### config.mk
export PLATFORM = asap7
export DESIGN_NAME = rl_fifo_1r1w_ctrl
export DESIGN_NICKNAME = d
export VERILOG_FILES = /design/src/rtl/rl_fifo_1r1w_ctrl.sv
export SDC_FILE = /design/constraint.sdc
export NUM_CORES = 1
export LEC_CHECK = 0
export ABC_AREA = 1
export BUFFER_PORTS_ARGS = -buffer_cell BUFx2_ASAP7_75t_R
export CAP_MARGIN = 10
export CELL_PAD_IN_SITES_DETAIL_PLACEMENT = 0
export CELL_PAD_IN_SITES_GLOBAL_PLACEMENT = 2
export CORE_MARGIN = 1.5
export CORE_UTILIZATION = 29
export CORNER = TC
export DETAILED_ROUTE_END_ITERATION = 10
export GPL_TIMING_DRIVEN = 0
export PLACE_DENSITY_LB_ADDON = 0.1
export SLEW_MARGIN = 20
export SYNTH_ARGS = -nofsm -noshare
export SYNTH_HDL_FRONTEND = slang
export SYNTH_SLANG_ARGS = --single-unit
export TNS_END_PERCENT = 10
### constraint.sdc
# times in ps, capacitances in fF
create_clock -name clk_i -period 1550 [get_ports clk_i]
set_input_delay 77.5 -clock clk_i [delete_from_list [all_inputs] [get_ports clk_i]]
set_output_delay 77.5 -clock clk_i [all_outputs]
set_load 2 [all_outputs]
### src/rtl/rl_fifo_1r1w_ctrl.sv
// First-word-fall-through FIFO controller for an external 1R1W RAM with registered output.
// Define RL_FIFO_LEVEL_EN to build the registered level_o / almost_full_o occupancy outputs.
module rl_fifo_1r1w_ctrl #(
    parameter int ABITS     = 10,
    parameter int DBITS     = 32,
    parameter int AFULL_LVL = 2**ABITS - 4
) (
    input  logic                   clk_i,
    input  logic                   rst_i,
    input  logic                   flush_i,
    input  logic [DBITS-1:0]       wdata_i,
    input  logic                   wvalid_i,
    output logic                   wready_o,
    output logic [DBITS-1:0]       rdata_o,
    output logic                   rvalid_o,
    input  logic                   rready_i,
    output logic [ABITS-1:0]       ram_waddr_o,
    output logic [DBITS-1:0]       ram_din_o,
    output logic                   ram_we_o,
    output logic [(DBITS+7)/8-1:0] ram_be_o,
    output logic [ABITS-1:0]       ram_raddr_o,
    input  logic [DBITS-1:0]       ram_dout_i,
    output logic [ABITS+1:0]       level_o,
    output logic                   almost_full_o
);
    localparam int DEPTH = 2**ABITS;
    localparam logic [ABITS:0] DEPTH_CNT = (ABITS+1)'(DEPTH);

    // Reject thresholds the occupancy counter can never reach.
    if (AFULL_LVL < 0 || AFULL_LVL > DEPTH + 2) begin : g_bad_afull
        $error("AFULL_LVL out of range");
    end

    logic [ABITS-1:0] wptr, rptr;
    logic [ABITS:0]   ram_cnt, ram_cnt_next;
    logic [1:0]       buf_cnt, buf_cnt_next;
    logic             inflight;
    logic [DBITS-1:0] buf0, buf1;
    logic             push, pop, issue;
    logic [2:0]       buf_occ;

    // A flush cycle discards both the incoming word and the consumer's acceptance.
    assign push         = wvalid_i & wready_o & ~flush_i;
    assign pop          = rvalid_o & rready_i & ~flush_i;
    assign buf_occ      = {1'b0, buf_cnt} + {2'b00, inflight} - {2'b00, pop};
    assign issue        = (ram_cnt != '0) && (buf_occ < 3'd2);
    assign ram_cnt_next = ram_cnt + {{ABITS{1'b0}}, push} - {{ABITS{1'b0}}, issue};
    assign buf_cnt_next = buf_cnt + {1'b0, inflight} - {1'b0, pop};

    assign ram_we_o    = push;
    assign ram_waddr_o = wptr;
    assign ram_din_o   = wdata_i;
    assign ram_be_o    = '1;
    assign ram_raddr_o = rptr;
    assign rvalid_o    = (buf_cnt != 2'd0);
    assign rdata_o     = buf0;

    always_ff @(posedge clk_i or posedge rst_i) begin
        if (rst_i) begin
            wptr     <= '0;
            rptr     <= '0;
            ram_cnt  <= '0;
            buf_cnt  <= '0;
            inflight <= 1'b0;
            buf0     <= '0;
            buf1     <= '0;
            wready_o <= 1'b0;
        end else if (flush_i) begin
            wptr     <= '0;
            rptr     <= '0;
            ram_cnt  <= '0;
            buf_cnt  <= '0;
            inflight <= 1'b0;
            buf0     <= '0;
            buf1     <= '0;
            wready_o <= 1'b1;
        end else begin
            if (push) wptr <= wptr + ABITS'(1);
            if (issue) rptr <= rptr + ABITS'(1);
            ram_cnt  <= ram_cnt_next;
            buf_cnt  <= buf_cnt_next;
            inflight <= issue;
            wready_o <= (ram_cnt_next != DEPTH_CNT);
            // Returning RAM data lands behind whatever survives this cycle's pop.
            case ({pop, inflight})
                2'b11: begin
                    if (buf_cnt == 2'd2) begin
                        buf0 <= buf1;
                        buf1 <= ram_dout_i;
                    end else begin
                        buf0 <= ram_dout_i;
                    end
                end
                2'b10: buf0 <= buf1;
                2'b01: begin
                    if (buf_cnt == 2'd0) buf0 <= ram_dout_i;
                    else                 buf1 <= ram_dout_i;
                end
                default: ;
            endcase
        end
    end

`ifdef RL_FIFO_LEVEL_EN
    logic [ABITS+1:0] level_next;
    localparam logic [ABITS+1:0] AFULL_CMP = (ABITS+2)'(AFULL_LVL);

    // Registered from next-state values so level_o matches the current contents.
    assign level_next = {1'b0, ram_cnt_next} + {{ABITS{1'b0}}, buf_cnt_next}
                      + {{(ABITS+1){1'b0}}, issue};

    always_ff @(posedge clk_i or posedge rst_i) begin
        if (rst_i) begin
            level_o       <= '0;
            almost_full_o <= 1'b0;
        end else if (flush_i) begin
            level_o       <= '0;
            almost_full_o <= 1'b0;
        end else begin
            level_o       <= level_next;
            almost_full_o <= (level_next >= AFULL_CMP);
        end
    end
`else
    assign level_o       = '0;
    assign almost_full_o = 1'b0;
`endif

endmodule

### asap7_excerpts/config.mk
# Some lines of asap7/config.mk
# The design's config.mk overrides what is set with ?=.
export DONT_USE_CELLS          = *x1p*_ASAP7* *xp*_ASAP7*
export DONT_USE_CELLS          += SDF* ICG*
export IO_PLACER_H             ?= M4
export IO_PLACER_V             ?= M5
export PLACE_DENSITY ?= 0.60
export MIN_ROUTING_LAYER       ?= M2
export MIN_CLK_ROUTING_LAYER   ?= M4
export MAX_ROUTING_LAYER       ?= M7
### asap7_excerpts/tech.lef
# Some lines of asap7/lef/asap7_tech_1x_201209.lef
LAYER M2
  TYPE ROUTING ;
  DIRECTION HORIZONTAL ;
  WIDTH 0.018 ;
  PITCH 0.045 0.036 ;
END M2
LAYER M3
  TYPE ROUTING ;
  DIRECTION VERTICAL ;
  PITCH 0.036 ;
  WIDTH 0.018 ;
END M3
LAYER M4
  TYPE ROUTING ;
  DIRECTION HORIZONTAL ;
  PITCH 0.048 ;
  WIDTH 0.024 ;
END M4
LAYER M5
  TYPE ROUTING ;
  DIRECTION VERTICAL ;
  PITCH 0.048 ;
  WIDTH 0.024 ;
END M5
LAYER M6
  TYPE ROUTING ;
  DIRECTION HORIZONTAL ;
  PITCH 0.064 ;
  WIDTH 0.032 ;
END M6
LAYER M7
  TYPE ROUTING ;
  DIRECTION VERTICAL ;
  PITCH 0.064 ;
  WIDTH 0.032 ;
  TYPE ROUTING ;
  DIRECTION VERTICAL ;
END M7
# Some lines of asap7/lef/asap7sc7p5t_28_R_1x_220121a.lef
SITE asap7sc7p5t
  CLASS CORE ;
  SIZE 0.054 BY 0.270 ;
END asap7sc7p5t
### asap7_excerpts/setRC.tcl
# Some lines of asap7/setRC.tcl
# kohm/um and fF/um, for estimates until the routed wires are extracted.
set_layer_rc -layer M2 -resistance 4.62311E-02 -capacitance 1.84542E-01
set_layer_rc -layer M3 -resistance 3.63251E-02 -capacitance 1.53955E-01
set_layer_rc -layer M4 -resistance 2.03083E-02 -capacitance 1.89434E-01
set_layer_rc -layer M5 -resistance 1.93005E-02 -capacitance 1.71593E-01
set_layer_rc -layer M6 -resistance 1.18619E-02 -capacitance 1.76146E-01
set_layer_rc -layer M7 -resistance 1.25311E-02 -capacitance 1.47030E-01
set_wire_rc -signal -resistance 3.23151E-02 -capacitance 1.73323E-01
set_wire_rc -clock -resistance 5.13971E-02 -capacitance 1.44549E-01
### asap7_excerpts/cells.lib
/* Parts of the Liberty data used for synthesis and timing (excerpt, values as in the source). It
   holds, for a selection of cell families, the type with the most total area after synthesis of the
   first run. Some cells of the worst setup path after synthesis of the first run are included.
   Delay tables are given for some arcs of that path. Where several tables fit an arc's edges, the
   slowest sets its delay; tables that set no delay on this path are left out. Further tables are
   examples, with their first few index points only. Units and nominal conditions, the same in each
   file, are given once. Everything else is left out. */
/* asap7/lib/NLDM/asap7sc7p5t_AO_RVT_TT_nldm_211120.lib.gz */
library (asap7sc7p5t_AO_RVT_TT_nldm_211120) {
  delay_model : table_lookup;
  capacitive_load_unit (1,ff);
  leakage_power_unit : "1pW";
  time_unit : "1ps";
  voltage_unit : "1V";
  nom_temperature : 25;
  nom_voltage : 0.7;
  operating_conditions (PVT_0P7V_25C) {
    process : 1;
    temperature : 25;
    voltage : 0.7;
  }
  cell (AO21x1_ASAP7_75t_R) {
    area : 0.08748;
    leakage_power () {
      value : 121.333;
    }
    pin (Y) {
      direction : output;
      function : "(A1 * A2) + (B)";
      max_capacitance : 46.08;
    }
    pin (A1) {
      direction : input;
      capacitance : 0.556025;
      rise_capacitance : 0.556025;
      fall_capacitance : 0.547479;
    }
    pin (A2) {
      direction : input;
      capacitance : 0.57002;
      rise_capacitance : 0.57002;
      fall_capacitance : 0.56961;
    }
    pin (B) {
      direction : input;
      capacitance : 0.570737;
      rise_capacitance : 0.56451;
      fall_capacitance : 0.570737;
    }
  }
}
/* asap7/lib/NLDM/asap7sc7p5t_INVBUF_RVT_TT_nldm_220122.lib.gz */
library (asap7sc7p5t_INVBUF_RVT_TT_nldm_211120) {
  lu_table_template (delay_template_7x7_x1) {
    variable_1 : input_net_transition;
    variable_2 : total_output_net_capacitance;
  }
  cell (BUFx2_ASAP7_75t_R) {
    area : 0.0729;
    leakage_power () {
      value : 136.426;
    }
    pin (Y) {
      direction : output;
      function : "A";
      max_capacitance : 92.16;
    }
    pin (A) {
      direction : input;
      capacitance : 0.534279;
      rise_capacitance : 0.534279;
      fall_capacitance : 0.53423;
    }
  }
  cell (INVx1_ASAP7_75t_R) {
    area : 0.04374;
    leakage_power () {
      value : 51.1588;
    }
    pin (Y) {
      direction : output;
      function : "!A";
      max_capacitance : 46.08;
      timing () {
        related_pin : "A";
        timing_sense : negative_unate;
        timing_type : combinational;
        cell_fall (delay_template_7x7_x1) {
          index_1 ("5, 10, 20, 40, 80, 160, 320");
          index_2 ("0.72, 1.44, 2.88, 5.76, 11.52, 23.04, 46.08");
          values ( \
            "6.00518, 8.39622, 13.0781, 22.4237, 41.1426, 78.379, 153.031", \
            "7.71302, 10.1596, 14.8368, 24.1492, 42.761, 80.0613, 154.617", \
            "10.1061, 13.3743, 18.4017, 27.697, 46.399, 83.5346, 158.105", \
            "13.269, 17.8226, 24.5832, 35.049, 53.655, 90.7296, 165.181", \
            "17.3575, 23.7179, 33.1966, 47.1425, 68.0362, 105.158, 179.514", \
            "22.5185, 31.2389, 44.3655, 63.7283, 92.1292, 134.491, 208.906", \
            "28.6074, 40.4989, 58.5851, 85.3283, 124.678, 182.428, 267.697" \
          );
        }
      }
    }
    pin (A) {
      direction : input;
      capacitance : 0.619928;
      rise_capacitance : 0.619928;
      fall_capacitance : 0.619647;
    }
  }
}
/* asap7/lib/NLDM/asap7sc7p5t_OA_RVT_TT_nldm_211120.lib.gz */
library (asap7sc7p5t_OA_RVT_TT_nldm_211120) {
  lu_table_template (delay_template_7x7_x1) {
    variable_1 : input_net_transition;
    variable_2 : total_output_net_capacitance;
  }
  cell (OAI21x1_ASAP7_75t_R) {
    area : 0.11664;
    pin (Y) {
      direction : output;
      function : "(!A1 * !A2) + (!B)";
      max_capacitance : 46.08;
      timing () {
        related_pin : "B";
        timing_sense : negative_unate;
        timing_type : combinational;
        when : "(!A1 * A2)";
        cell_rise (delay_template_7x7_x1) {
          index_1 ("5, 10, 20, 40, 80, 160, 320");
          index_2 ("0.72, 1.44, 2.88, 5.76, 11.52, 23.04, 46.08");
          values ( \
            "5.88369, 7.38164, 10.3578, 16.1743, 27.6714, 50.6539, 96.2304", \
            "7.60253, 9.22537, 12.1412, 17.976, 29.5605, 52.441, 97.9558", \
            "10.0604, 12.2765, 15.8883, 21.7398, 33.3176, 56.1454, 101.611", \
            "13.3827, 16.5399, 21.5145, 29.0774, 40.9278, 63.4128, 109.339", \
            "17.9001, 22.2885, 29.1687, 39.7426, 55.1024, 79.0053, 123.973", \
            "23.9921, 30.0369, 39.4875, 54.3169, 75.889, 107.361, 154.853", \
            "32.6278, 40.5544, 53.4187, 73.6242, 103.975, 147.918, 211.22" \
          );
        }
      }
    }
    pin (A1) {
      direction : input;
      capacitance : 1.1124;
      rise_capacitance : 1.1124;
      fall_capacitance : 1.09705;
    }
    pin (A2) {
      direction : input;
      capacitance : 0.952497;
      rise_capacitance : 0.952497;
      fall_capacitance : 0.952422;
    }
    pin (B) {
      direction : input;
      capacitance : 1.25069;
      rise_capacitance : 1.24855;
      fall_capacitance : 1.25069;
    }
  }
}
/* asap7/lib/NLDM/asap7sc7p5t_SEQ_RVT_TT_nldm_220123.lib */
library (asap7sc7p5t_SEQ_RVT_TT_nldm_220123) {
  power_lut_template (passive_power_template_7x1) {
    variable_1 : input_transition_time;
  }
  cell (DFFASRHQNx1_ASAP7_75t_R) {
    area : 0.37908;
    leakage_power () {
      value : 288.555;
    }
    pin (QN) {
      direction : output;
      function : "IQN";
      max_capacitance : 46.08;
    }
    pin (CLK) {
      direction : input;
      capacitance : 0.462899;
      rise_capacitance : 0.462899;
      fall_capacitance : 0.461096;
      internal_power () {
        when : "(!D * !RESETN * !SETN * !QN)";
        rise_power (passive_power_template_7x1) {
          index_1 ("5, 10, 20");
          values ( \
            "0.267014, 0.264108, 0.259228" \
          );
        }
      }
    }
    pin (D) {
      direction : input;
      capacitance : 0.561679;
      rise_capacitance : 0.561679;
      fall_capacitance : 0.558755;
    }
    pin (RESETN) {
      direction : input;
      capacitance : 0.73979;
      rise_capacitance : 0.73979;
      fall_capacitance : 0.737324;
    }
    pin (SETN) {
      direction : input;
      capacitance : 1.07945;
      rise_capacitance : 1.07724;
      fall_capacitance : 1.07945;
    }
    ff (IQN,IQNN) {
      clear : "!SETN";
      clocked_on : "CLK";
      next_state : "!D";
      preset : "!RESETN";
    }
  }
}
/* asap7/lib/NLDM/asap7sc7p5t_SIMPLE_RVT_TT_nldm_211120.lib.gz */
library (asap7sc7p5t_SIMPLE_RVT_TT_nldm_211120) {
  lu_table_template (delay_template_7x7_x1) {
    variable_1 : input_net_transition;
    variable_2 : total_output_net_capacitance;
  }
  cell (NOR2x2_ASAP7_75t_R) {
    area : 0.1458;
    pin (Y) {
      direction : output;
      function : "(!A * !B)";
      max_capacitance : 92.16;
      timing () {
        related_pin : "A";
        timing_sense : negative_unate;
        timing_type : combinational;
        cell_fall (delay_template_7x7_x1) {
          index_1 ("5, 10, 20, 40, 80, 160, 320");
          index_2 ("1.44, 2.88, 5.76, 11.52, 23.04, 46.08, 92.16");
          values ( \
            "8.76278, 11.2455, 16.0231, 25.4734, 44.2764, 81.7924, 156.787", \
            "10.4477, 12.9059, 17.7242, 27.2258, 45.9804, 83.4659, 158.431", \
            "13.5865, 16.426, 21.2654, 30.7164, 49.3939, 86.9304, 161.945", \
            "18.053, 21.9103, 27.9938, 37.7915, 56.8479, 94.0475, 168.771", \
            "24.284, 29.2631, 37.7358, 50.7992, 71.1425, 108.77, 183.167", \
            "32.8852, 39.7277, 51.1371, 69.0059, 96.1744, 137.75, 212.391", \
            "44.9719, 53.9471, 69.1675, 93.7369, 130.099, 186.405, 269.296" \
          );
        }
      }
    }
    pin (A) {
      direction : input;
      capacitance : 1.93079;
      rise_capacitance : 1.86264;
      fall_capacitance : 1.93079;
    }
    pin (B) {
      direction : input;
      capacitance : 2.05083;
      rise_capacitance : 2.05083;
      fall_capacitance : 2.04352;
    }
  }
}
Word-level counts from Yosys, hierarchy flattened
Index checks and enable logic that the tools add are counted.

word-level totals
  output and inout bits = 104
  register bits after elaboration = 99
  logic and storage cells = 56
  input port bits = 69

cells by class
  magnitude comparators = 1
  reductions and logical operators = 10
  equal/unequal tests = 8
  bitwise logic cells = 5
  mux-type cells = 16
  add/subtract/negate cells = 8

operators by type and width
  cell                                                                           number
  32-bit two-way mux                                                             6
  32-bit one-hot mux with 3 select lines                                         1
  32-bit one-hot mux with 2 select lines                                         1
  10-bit two-way mux                                                             4
  10-bit by 1-bit adder with 10-bit output (second input constant)               2
  11-bit by 1-bit adder with 11-bit output                                       1
  11-bit two-way mux                                                             1
  11-bit inequality test (second input constant)                                 1
  11-bit nonzero test                                                            1
  11-bit by 1-bit subtractor with 11-bit output                                  1
  3-bit inequality test (second input constant)                                  3
  2-bit equality test (second input constant)                                    3
  2-bit nonzero test                                                             3
  1-bit AND                                                                      4
  4-bit nonzero test                                                             1
  2-bit by 1-bit adder with 3-bit output                                         1
  3-bit by 2-bit less-than comparator with 1-bit output (second input constant)  1
  3-bit AND reduction                                                            1
  3-bit nonzero test                                                             1
  3-bit by 1-bit subtractor with 3-bit output                                    1
  2-bit by 1-bit adder with 2-bit output                                         1
  2-bit by 1-bit equality test with 1-bit output (second input constant)         1
  2-bit logical NOT                                                              1
  1-bit two-way mux                                                              2
  5 further kinds                                                                5

Logic depth before layout (Yosys ltp)
Gate-level depths: netlist of the first run.

  depth in word-level cells = 9
  depth in mapped cells = 23
  mapped depth without buffers = 23

Least setup slack after synthesis of the first run
OpenSTA, ideal clock, no wires.

  path kind = in2reg
  from = in flush_i
  to = reg wready_o
  setup slack = 1013.8 ps
  path buffers = 1
  arrival time = 512.7 ps
  required time = 1526.5 ps
  stages on the path = 23
  library setup time = 23.5 ps
  cell sequence = BUFx6f NOR2x2 AOI21x1 INVx1 AOI21x1 NOR2x1 OAI21x1 NOR2x2 OAI21x1 FAx1 NAND2x1 NOR2x1 AOI21x1 NOR2x1 NAND2x1 OAI21x1 OAI21x1 NOR2x1 NAND2x1 AOI21x1 OAI21x1 NOR2x1 OAI21x1

on the way
  word-level cells in the longest chain between the ends = 8
  elaborated cells between the ends (all ways) = 10
  those cells by class = 3 x add/sub; 1 x order compare; 1 x eq/ne; 1 x mux; 3 x bitwise; 1 x reduce/logical

ends and longest elaborated chain
  what                                                   line    source
  start: declaration                                     10      input logic flush_i,
  1-bit inverter                                         43, 44
  1-bit AND                                              44      assign pop = rvalid_o & rready_i & ~flush_i;
  3-bit by 1-bit subtractor with 3-bit output            45      assign buf_occ = {1'b0, buf_cnt} + {2'b00, inflight} - {2'b00, pop};
  3-bit by 2-bit less-than comparator with 1-bit output  46      assign issue = (ram_cnt != '0) && (buf_occ < 3'd2);
  1-bit logical AND                                      46
  11-bit by 1-bit subtractor with 11-bit output          47      assign ram_cnt_next = ram_cnt + {{ABITS{1'b0}}, push} - {{ABITS{1'b0}}, issue};
  11-bit inequality test                                 83      wready_o <= (ram_cnt_next != DEPTH_CNT);
  1-bit two-way mux (*)                                  68      end else if (flush_i) begin
  end signal: assignment                                 83
  end: declaration                                       13      output logic wready_o,

Mark *: on every way between the ends. The rest lies on a longest branch, timed or not.
A chain may end at the register's enable or synchronous reset.

Worst setup path after layout of the first run
  from = reg buf_cnt[1]
  to = reg wready_o

on the way
  word-level cells in the longest chain between the ends = 9
  elaborated cells between the ends (all ways) = 10
  those cells by class = 3 x add/sub; 1 x order compare; 1 x eq/ne; 1 x mux; 2 x bitwise; 2 x reduce/logical

ends and longest elaborated chain
  what                                                       line  source
  start: declaration                                         36    logic [1:0] buf_cnt, buf_cnt_next;
  start signal: assignment                                   81    buf_cnt <= buf_cnt_next;
  2-bit nonzero test                                         55    assign rvalid_o = (buf_cnt != 2'd0);
  1-bit AND (2 in a row)                                     44
  3-bit by 1-bit subtractor with 3-bit output (*)            45
  3-bit by 2-bit less-than comparator with 1-bit output (*)  46
  1-bit logical AND (*)                                      46
  11-bit by 1-bit subtractor with 11-bit output (*)          47
  11-bit inequality test (*)                                 83
  1-bit two-way mux (*)                                      68

Marks and branches as above.

Use of the excerpt's cells after synthesis of the first run
instances and area
  library cell                   number  area (sq um)
  DFFASRHQNx1                    99      37.529
  AO21x1                         70      6.124
  BUFx2                          81      5.905
  INVx1                          126     5.511
  OAI21x1                        24      2.799
  NOR2x2                         2       0.292
  types not in the excerpt (25)  260     27.265
  total                          662     85.424

Slew, load and delay along the worst setup path after synthesis of the first run
OpenSTA, ideal clock, no wires.

launch
  path kind = in2reg
  arrival at the input port = 77.5 ps

arc by arc
  library cell  pins     transitions  input transition (ps)  output load (fF)  arc delay (ps)
  BUFx6f        A->Y     rise->rise   0.0                    7.44              16.6
  NOR2x2        A->Y     rise->fall   15.2                   5.78              19.6
  AOI21x1       A2->Y    fall->rise   25.7                   2.86              24.2
  INVx1         A->Y     rise->fall   41.0                   0.96              14.9
  AOI21x1       A2->Y    fall->rise   16.2                   1.95              18.2
  NOR2x1        A->Y     rise->fall   32.5                   0.95              17.6
  OAI21x1       A2->Y    fall->rise   17.4                   6.73              37.1
  NOR2x2        B->Y     rise->fall   64.8                   2.95              23.9
  OAI21x1       A2->Y    fall->rise   25.3                   3.14              25.2
  FAx1          CI->CON  rise->fall   36.7                   1.92              31.4
  NAND2x1       A->Y     fall->rise   40.5                   2.07              28.5
  NOR2x1        B->Y     rise->fall   31.4                   0.96              15.0
  AOI21x1       A2->Y    fall->rise   16.2                   3.17              22.9
  NOR2x1        B->Y     rise->fall   34.7                   0.99              15.8
  NAND2x1       B->Y     fall->rise   19.5                   1.25              15.7
  OAI21x1       B->Y     rise->fall   26.1                   1.48              16.5
  OAI21x1       A2->Y    fall->rise   18.5                   1.02              15.0
  NOR2x1        B->Y     rise->fall   22.3                   1.51              15.7
  NAND2x1       A->Y     fall->rise   16.2                   1.13              16.1
  AOI21x1       B->Y     rise->fall   18.2                   1.25              12.1
  OAI21x1       B->Y     fall->rise   16.9                   1.02              10.2
  NOR2x1        B->Y     rise->fall   21.2                   1.25              14.3
  OAI21x1       B->Y     fall->rise   16.7                   0.56              8.8

end of the path
  arrival time = 512.7 ps
  required time = 1526.5 ps
  setup slack = 1013.8 ps

==> reports/qor.csv, run 1 <==
stage,metric,value,unit
finish,register area,37.53,sq um
clock_network,setup bufs post-CTS,0,
synthesis,Yosys Warn Count,1,
worst_setup_path,worst reg2reg setup slack,972,ps
synthesis,Yosys cell types,31,
synthesis,Mapped Area,85.42,sq um
sta,Final Critical Period,578.1,ps
sta,Worst slew margin,69.75,%
global_route,number of global-route vias before repair,6447,
floorplan,Ports,173,
clock_network,CTS Buf Count,9,
floorplan,FP Rows,63,
route,Antenna Nets Post-Route,0,
sta,Final period util,37.30,%
worst_setup_path,Worst EP arrival,628,ps
sta,final setup skew,4.508,ps
power_and_ir_drop,pwr dens,3441,nW/um^2
floorplan,Die Span X,20.16,microns
power_and_ir_drop,Total Power,0.3624,mW
synthesis,Synth area leaders,"DFFASRHQNx1 44%, AO21x1 7.2%, BUFx2 6.9%",
worst_setup_path,critical path endpoint category,flip-flop,
clock_network,clk buf depth,2,
synthesis,Avg Inst Size Synth,0.1290,sq um
worst_setup_path,CP Max Fanout,6,
clock_network,Clock Pin Slew Worst Setup and Hold Paths,29,ps
clock_network,TritonCTS Sinks,99,
floorplan,die footprint,406.5,sq um
worst_setup_path,R2R cell count,21,
power_and_ir_drop,Worst IR Drop VDD,763.2,uV
sta,RSZ-0062 raised after global routing,no,
placement,Post-Place Cells,1026,
synthesis,cell taking the most area after synthesis,DFFASRHQNx1,
synthesis,register area share after synthesis,43.93,%
floorplan,Die Height,20.16,microns
global_route,GRT Overall Usage,6.680,%
route,WL/cell,2.169,microns
finish,multi-input logic area,36.25,sq um
sta,Tightest Pin Transition,96.79,ps
worst_setup_path,Worst R2R End,wready_o$_DFF_PP0_,
placement,IO Port Bufs,122,
global_route,largest net degree at the start of global routing,40,
synthesis,post-synth top area share,43.93,%
power_and_ir_drop,leakage power figure,71.70,nW
job,MaxCap Viol Count,0,
finish,Syn-to-layout area delta,23.30,%
outcome,status,"finished, final reports clean",
route,DRC viols,0,
sta,Final Hold Fails,0,
sta,Max Slew Vio Count,0,
worst_setup_path,WS Path Type,reg2reg,
worst_setup_path,CP Data Required Time,1600,ps
floorplan,Initial Util,29.34,%
clock_network,CTS H-tree lvls,3,
route,DRT iter0 DRCs,107,
floorplan,core box area,291.2,sq um
global_route,total gr overflow,0,
clock_network,CTS tree,done,
worst_setup_path,critical path launch point type,flip-flop,
finish,ratio of cells with drive above 1 in the final layout,32.53,%
sta,Final setup viols,0,
clock_network,hold_buf cts,0,
placement,gpl congestion,0.5481,
synthesis,Post-synth ARST share,100.0,%
synthesis,Cells after Synth,662,
finish,# diodes,0,
finish,Nets,981,
route,DRT Pass-1 Iters,2,
global_route,global-route wire length before repair,3448,microns
route,"wirelength, routed",2260,microns
synthesis,Yosys reg bits,99,
clock_network,Root Buffer,BUFx4,
clock_network,worst skew pair latency,68,ps
worst_hold_path,Hold Path Class,in2async,
route,vias,6544,
sta,Setup TNS Final,0,ps
clock_network,Resized cells post-CTS,0,
finish,"non-filler cells, final",1042,
sta,Fmax achieved,1.730,GHz
synthesis,predominant post-synthesis flop cell,DFFASRHQNx1,
route,DR vias/cell,6.280,
finish,FILL cells,1537,
placement,DP Wirelength,1751,microns
worst_setup_path,r2r startpoint,buf_cnt[1]$_DFF_PP0_,
==> sequential cells by signal (all words and copies together) (netlist names) <==
signal	cells
buf_cnt	2
wready_o	1
rdata_o	32
buf1	32
inflight	1
ram_raddr_o	10
ram_waddr_o	10
ram_cnt	11
==> stage by stage <==
| stage | util [%] | hold slack [ps] | setup WS, ps | area [sq um] |
|---|---|---|---|---|
| floorplan | - | 56.79 | 1014 | 90.41 |
| global route | 36.17 | 23.42 | 940.0 | 105.3 |
| detailed placement | 35.60 | 58.62 | 947.8 | 103.7 |
| finish | 36.17 | 26.30 | 971.9 | 105.3 |
| CTS | 36.17 | 24.02 | 966.6 | 105.3 |
| global placement | 35.37 | 58.23 | 950.8 | 103.0 |
==> routing by layer <==
layer | share of wire, % | track usage [%] | vias up | wire (microns)
M1 | - | - | 2494 | -
M2 | 37 | 13.71 | 3575 | 846
M3 | 51 | 14.58 | 354 | 1142
M4 | 6.8 | 1.814 | 121 | 154
M5 | 5.2 | 2.292 | 0 | 117
M6 | 0 | 0 | 0 | 0
M7 | 0 | 0 | - | 0
==> placed cells by master (no fill, tap or decap), drive strengths merged <==
| cell type | instances |
|---|---|
| AND4 | 1 |
| XNOR2 | 2 |
| AO22 | 5 |
| NOR3 | 3 |
| OR2 | 7 |
| OAI21 | 24 |
| AOI21 | 14 |
| NAND3 | 1 |
| AND3 | 43 |
| XOR2 | 18 |
| OA21 | 26 |
| AND5 | 1 |
| AO21 | 70 |
| FA | 1 |
| AO32 | 41 |
| OR4 | 2 |
| AND2 | 18 |
| NOR2 | 33 |
| TIELO | 13 |
| AOI211 | 1 |
| BUF | 221 |
| OAI22 | 1 |
| DFFASRHQN | 99 |
| OR3 | 10 |
| INV | 127 |
| TIEHI | 103 |
| NAND2 | 31 |
==> kinds of logic (layout without fill, tap and decap cells) <==
logic type / Yosys count / in the layout / synth area share [%]
flip-flops: 99 / 99 / 43.93
adder cells (fa/ha/maj): 1 / 1 / 0.2389
AO/OA/AOI/OAI: 182 / 182 / 22.21
buffers and inverters: 208 / 348 / 13.53
XOR/XNOR: 20 / 20 / 3.772
AND/OR/NAND/NOR: 150 / 150 / 16.21
other: 2 / 116 / 0.1024
==> how the worst max path moves through the flow <==
stage                               startpoint                 end  slack [ps]  cells past startpoint
final                     buf_cnt[1]$_DFF_PP0_  wready_o$_DFF_PP0_         972                     21
after global routing      buf_cnt[1]$_DFF_PP0_  wready_o$_DFF_PP0_         940                     21
after floorplan                        flush_i  wready_o$_DFF_PP0_        1014                     23
after global placement                rready_i  wready_o$_DFF_PP0_         951                     24
after detailed placement              rready_i  wready_o$_DFF_PP0_         948                     24
after CTS                 buf_cnt[1]$_DFF_PP0_  wready_o$_DFF_PP0_         967                     21
==> report_power, final <==
group	total [mW]	internal [mW]	switching, mW	leakage [nW]
clock network	0.0431	0.0181	0.0250	1.97
logic	0.215	0.0896	0.125	54.2
registers	0.105	0.0916	0.0130	15.6
total	0.362	0.199	0.163	71.7
==> worst max-delay path, cell delays in order, from the launching register on <==
cell and delay, ps:
DFFASRHQNx1 84, NAND2x2 39, AOI21x1 27, OAI21x1 29
NOR2x1 21, OAI21x1 42, NOR2x2 26, OAI21x1 27
FAx1 33, NAND2x1 31, NOR2x1 17, AOI21x1 27
NOR2x1 18, NAND2x1 16, OAI21x1 18, OAI21x1 16
NOR2x1 17, NAND2x1 17, AOI21x1 13, OAI21x1 11
NOR2x1 16, OAI21x1 9
==> cells in the mapped netlist (14+ instances only) <==
cell type and instances:
AND2x2 18, AND3x1 43, AO21x1 70, AO32x1 41, AOI21x1 14, BUFx2 81
DFFASRHQNx1 99, INVx1 126, NAND2x1 29, NOR2x1 31, OA21x2 26, OAI21x1 24
XOR2x2 18
==> layout make-up <==
type | count | share of cell area, %
tap | 126 | 3.488
tie | 116 | 4.817
inverter | 126 | 5.274
clock buffer | 15 | 1.509
timing repair buffer | 124 | 9.053
multi-input combinational | 353 | 34.41
clock inverter | 1 | 0.06921
buffer | 82 | 5.745
sequential | 99 | 35.63
Note: power is estimated with default switching activity, not from simulation.
==> run 2, diff against run 1 <==
==> constraint.sdc (replaced) <==
# times in ps, capacitances in fF
create_clock -name clk_i -period 480 [get_ports clk_i]
set_input_delay 24 -clock clk_i [delete_from_list [all_inputs] [get_ports clk_i]]
set_output_delay 24 -clock clk_i [all_outputs]
set_load 2 [all_outputs]
==> run 2 against run 1 <==
  * The run now ends with setup timing unresolved
  * Critical endpoint unchanged
  * Largest power group unchanged
  * Count of clock-buffer cells in the layout fell by 2
  * Flip-flop and latch count stayed put
  * Sequential power grew to 3.2 times the previous value
  * Die area stayed put
==> reports/qor.csv, run 2 (synthesis results as in run 1) <==
stage,metric,value,unit,change
route,WL/cell,2.116,microns,-2.4%
route,DRT iter0 DRCs,88,,-18%
worst_setup_path,CP Max Fanout,5,,-1
sta,Fin Hold WS,4.051,ps,-22.24 ps
sta,Final period util,108.0,%,+71 points
sta,Worst slew margin,78.14,%,+8.4 points
worst_setup_path,CP Data Required Time,530,ps,-1069 ps
global_route,GRT Overall Usage,6.789,%,+0.11 points
route,vias,6939,,+6.0%
placement,DP Wirelength,1738,microns,-0.76%
floorplan,Die Span X,20.16,microns,unchanged
power_and_ir_drop,Worst IR Drop VDD,2519,uV,+230%
finish,Syn-to-layout area delta,28.32,%,
worst_setup_path,worst reg2reg setup slack,-38,ps,-1010 ps
route,"wirelength, routed",2317,microns,+2.5%
job,MaxCap Viol Count,0,,unchanged
worst_setup_path,r2r startpoint,buf_cnt[0]$_DFF_PP0_,,
global_route,number of global-route vias before repair,6684,,+3.7%
floorplan,FP Rows,63,,unchanged
floorplan,core box area,291.2,sq um,unchanged
placement,gpl congestion,0.5423,,-1.1%
sta,Final Worst Setup Slack,-38.37,ps,-1010 ps
clock_network,clk buf depth,2,,unchanged
sta,Final Critical Period,518.4,ps,-59.77 ps
placement,placed instance area,103.9,sq um,+0.22%
finish,final core occ,37.64,%,+1.5 points
sta,final setup skew,4.616,ps,+0.1084 ps
worst_setup_path,critical path launch point type,flip-flop,,
outcome,failing checks,setup timing,,
finish,# diodes,0,,unchanged
global_route,largest net degree at the start of global routing,46,,+15%
placement,setup slack at placement,-88.09,ps,-1036 ps
route,DRC viols,0,,unchanged
finish,most frequent cells in the layout,"246 x BUFx2, 125 x INVx1, 103 x TIEHIx1, 99 x DFFASRHQNx1, 70 x AO21x1",,
global_route,M3 usage,14.63,%,+0.051 points
power_and_ir_drop,Total Power,1.201,mW,+230%
sta,Max Slew Vio Count,0,,unchanged
worst_hold_path,Hold Path Sink,buf1[5]$_DFFE_PP0P_,,
global_route,total gr overflow,0,,unchanged
route,DR vias/cell,6.337,,+0.90%
route,Antenna Nets Post-Route,0,,unchanged
route,wire length on M2,868,microns,+2.6%
floorplan,Ports,173,,unchanged
clock_network,CTS tree,done,,
route,DRT Pass-1 Iters,4,,+2
floorplan,Die Height,20.16,microns,unchanged
worst_setup_path,Worst R2R End,wready_o$_DFF_PP0_,,
clock_network,Root Buffer,BUFx4,,
route,M4 WL post-DR,155,microns,+0.65%
sta,RSZ-0062 raised after global routing,yes,,
route,M3 routed WL,1176,microns,+3.0%
global_route,GRT busiest layer,M3,,
worst_hold_path,Hold Path Cell Cnt,4,,
outcome,status,finished with violations,,
worst_setup_path,WS Path Type,reg2reg,,
worst_hold_path,Hold Path Class,in2reg,,
finish,ratio of cells with drive above 1 in the final layout,36.22,%,+3.7 points
finish,Nets,1034,,+5.4%
power_and_ir_drop,leakage power figure,76.46,nW,+6.6%
sta,Final setup viols,1,,+1
sta,Fmax achieved,1.929,GHz,+12%
power_and_ir_drop,pwr dens,10960,nW/um^2,+220%
finish,"most common cell after layout, fill and taps aside",BUFx2,,
global_route,M2 GRT Util,13.99,%,+0.28 points
floorplan,die footprint,406.5,sq um,unchanged
finish,final non-filler cell area,109.6,sq um,+4.1%
clock_network,worst skew pair latency,68,ps,about the same
floorplan,Initial Util,29.34,%,unchanged
sta,Tightest Pin Transition,69.95,ps,-26.83 ps
worst_setup_path,critical path endpoint category,flip-flop,,
clock_network,CTS H-tree lvls,3,,unchanged
clock_network,CTS Buf Count,9,,unchanged
sta,Final Hold Fails,0,,unchanged
clock_network,Clock Pin Slew Worst Setup and Hold Paths,30,ps,about the same
clock_network,TritonCTS Sinks,99,,unchanged
worst_hold_path,hold_sp,ram_dout_i[5],,
worst_setup_path,Worst EP arrival,569,ps,-59 ps
global_route,M4 Usage GRT,2.004,%,+0.19 points
worst_setup_path,R2R cell count,21,,unchanged
global_route,global-route wire length before repair,3500,microns,+1.5%
placement,IO Port Bufs,122,,unchanged
run 2: cell count changes in the layout (fill, tap and decap cells not counted), sizes merged:
cell  change
BUF      +51
INV       +2
run 2: how the worst max path moves through the flow:
stage | to | start | slack [ps]
6_report | wready_o$_DFF_PP0_ | buf_cnt[0]$_DFF_PP0_ | -38
5_1_grt | wready_o$_DFF_PP0_ | buf_cnt[0]$_DFF_PP0_ | -66
4_1_cts | wready_o$_DFF_PP0_ | buf_cnt[0]$_DFF_PP0_ | -58
3_5_place_dp | wready_o$_DFF_PP0_ | buf_cnt[1]$_DFF_PP0_ | -88
3_3_place_gp | wready_o$_DFF_PP0_ | buf_cnt[1]$_DFF_PP0_ | -87
2_1_floorplan | wready_o$_DFF_PP0_ | buf_cnt[1]$_DFF_PP0_ | -47
run 2: layout make-up:
cell class	count	area (sq um)
Fill cell	1574	181.6
Sequential cell	99	37.53
Multi-Input combinational cell	353	36.25
Timing Repair Buffer	177	13.79
Buffer	82	6.065
Inverter	126	5.555
Tie cell	116	5.074
Tap cell	126	3.674
Clock buffer	13	1.414
Clock inverter	3	0.2624
run 2: worst max-delay path, cell delays in order, from the launching register on:
cell and delay, ps:
DFFASRHQNx1 78, NAND2x2 34, NAND3x2 19, XOR2x2 40
NOR2x1 13, OAI21x1 24, NOR2x2 15, OAI21x1 22
FAx1 29, NAND2x1 27, NOR2x1 16, AOI21x1 26
NOR2x1 18, NAND2x1 16, OAI21x1 17, OAI21x1 16
NOR2x1 17, NAND2x1 17, AOI21x1 14, OAI21x1 11
NOR2x1 16, OAI21x1 10
run 2: repair_timing:
action / CTS / global route
pin swaps: 9 / 4
gates resized for setup: 0 / 1
endpoints found under the setup margin: 2 / 2
gates cloned: 0 / 0
endpoints found under the hold margin: 125 / 5
hold buffers: 37 / 5
setup buffers: 6 / 5
run 2: metrics by stage:
step | cells | setup TNS, ps
6_report | 1095 | -38.37
3_5_place_dp | 1026 | -117.0
5_1_grt | 1095 | -65.73
2_1_floorplan | 776 | -46.76
4_1_cts | 1085 | -57.73
3_3_place_gp | 1024 | -114.0
run 2: power breakdown:
group / leakage, nW / internal (mW) / switching, mW
combinational: 58.9 / 0.313 / 0.413
clock: 2.00 / 0.0550 / 0.0861
sequential: 15.6 / 0.296 / 0.0389
run 2: per-layer routing:
layer	part of all wire (%)	up-vias
M1	-	2599
M2	37	3820
M3	51	382
M4	6.7	138
M5	5.1	0
M6	0	0
M7	0	-
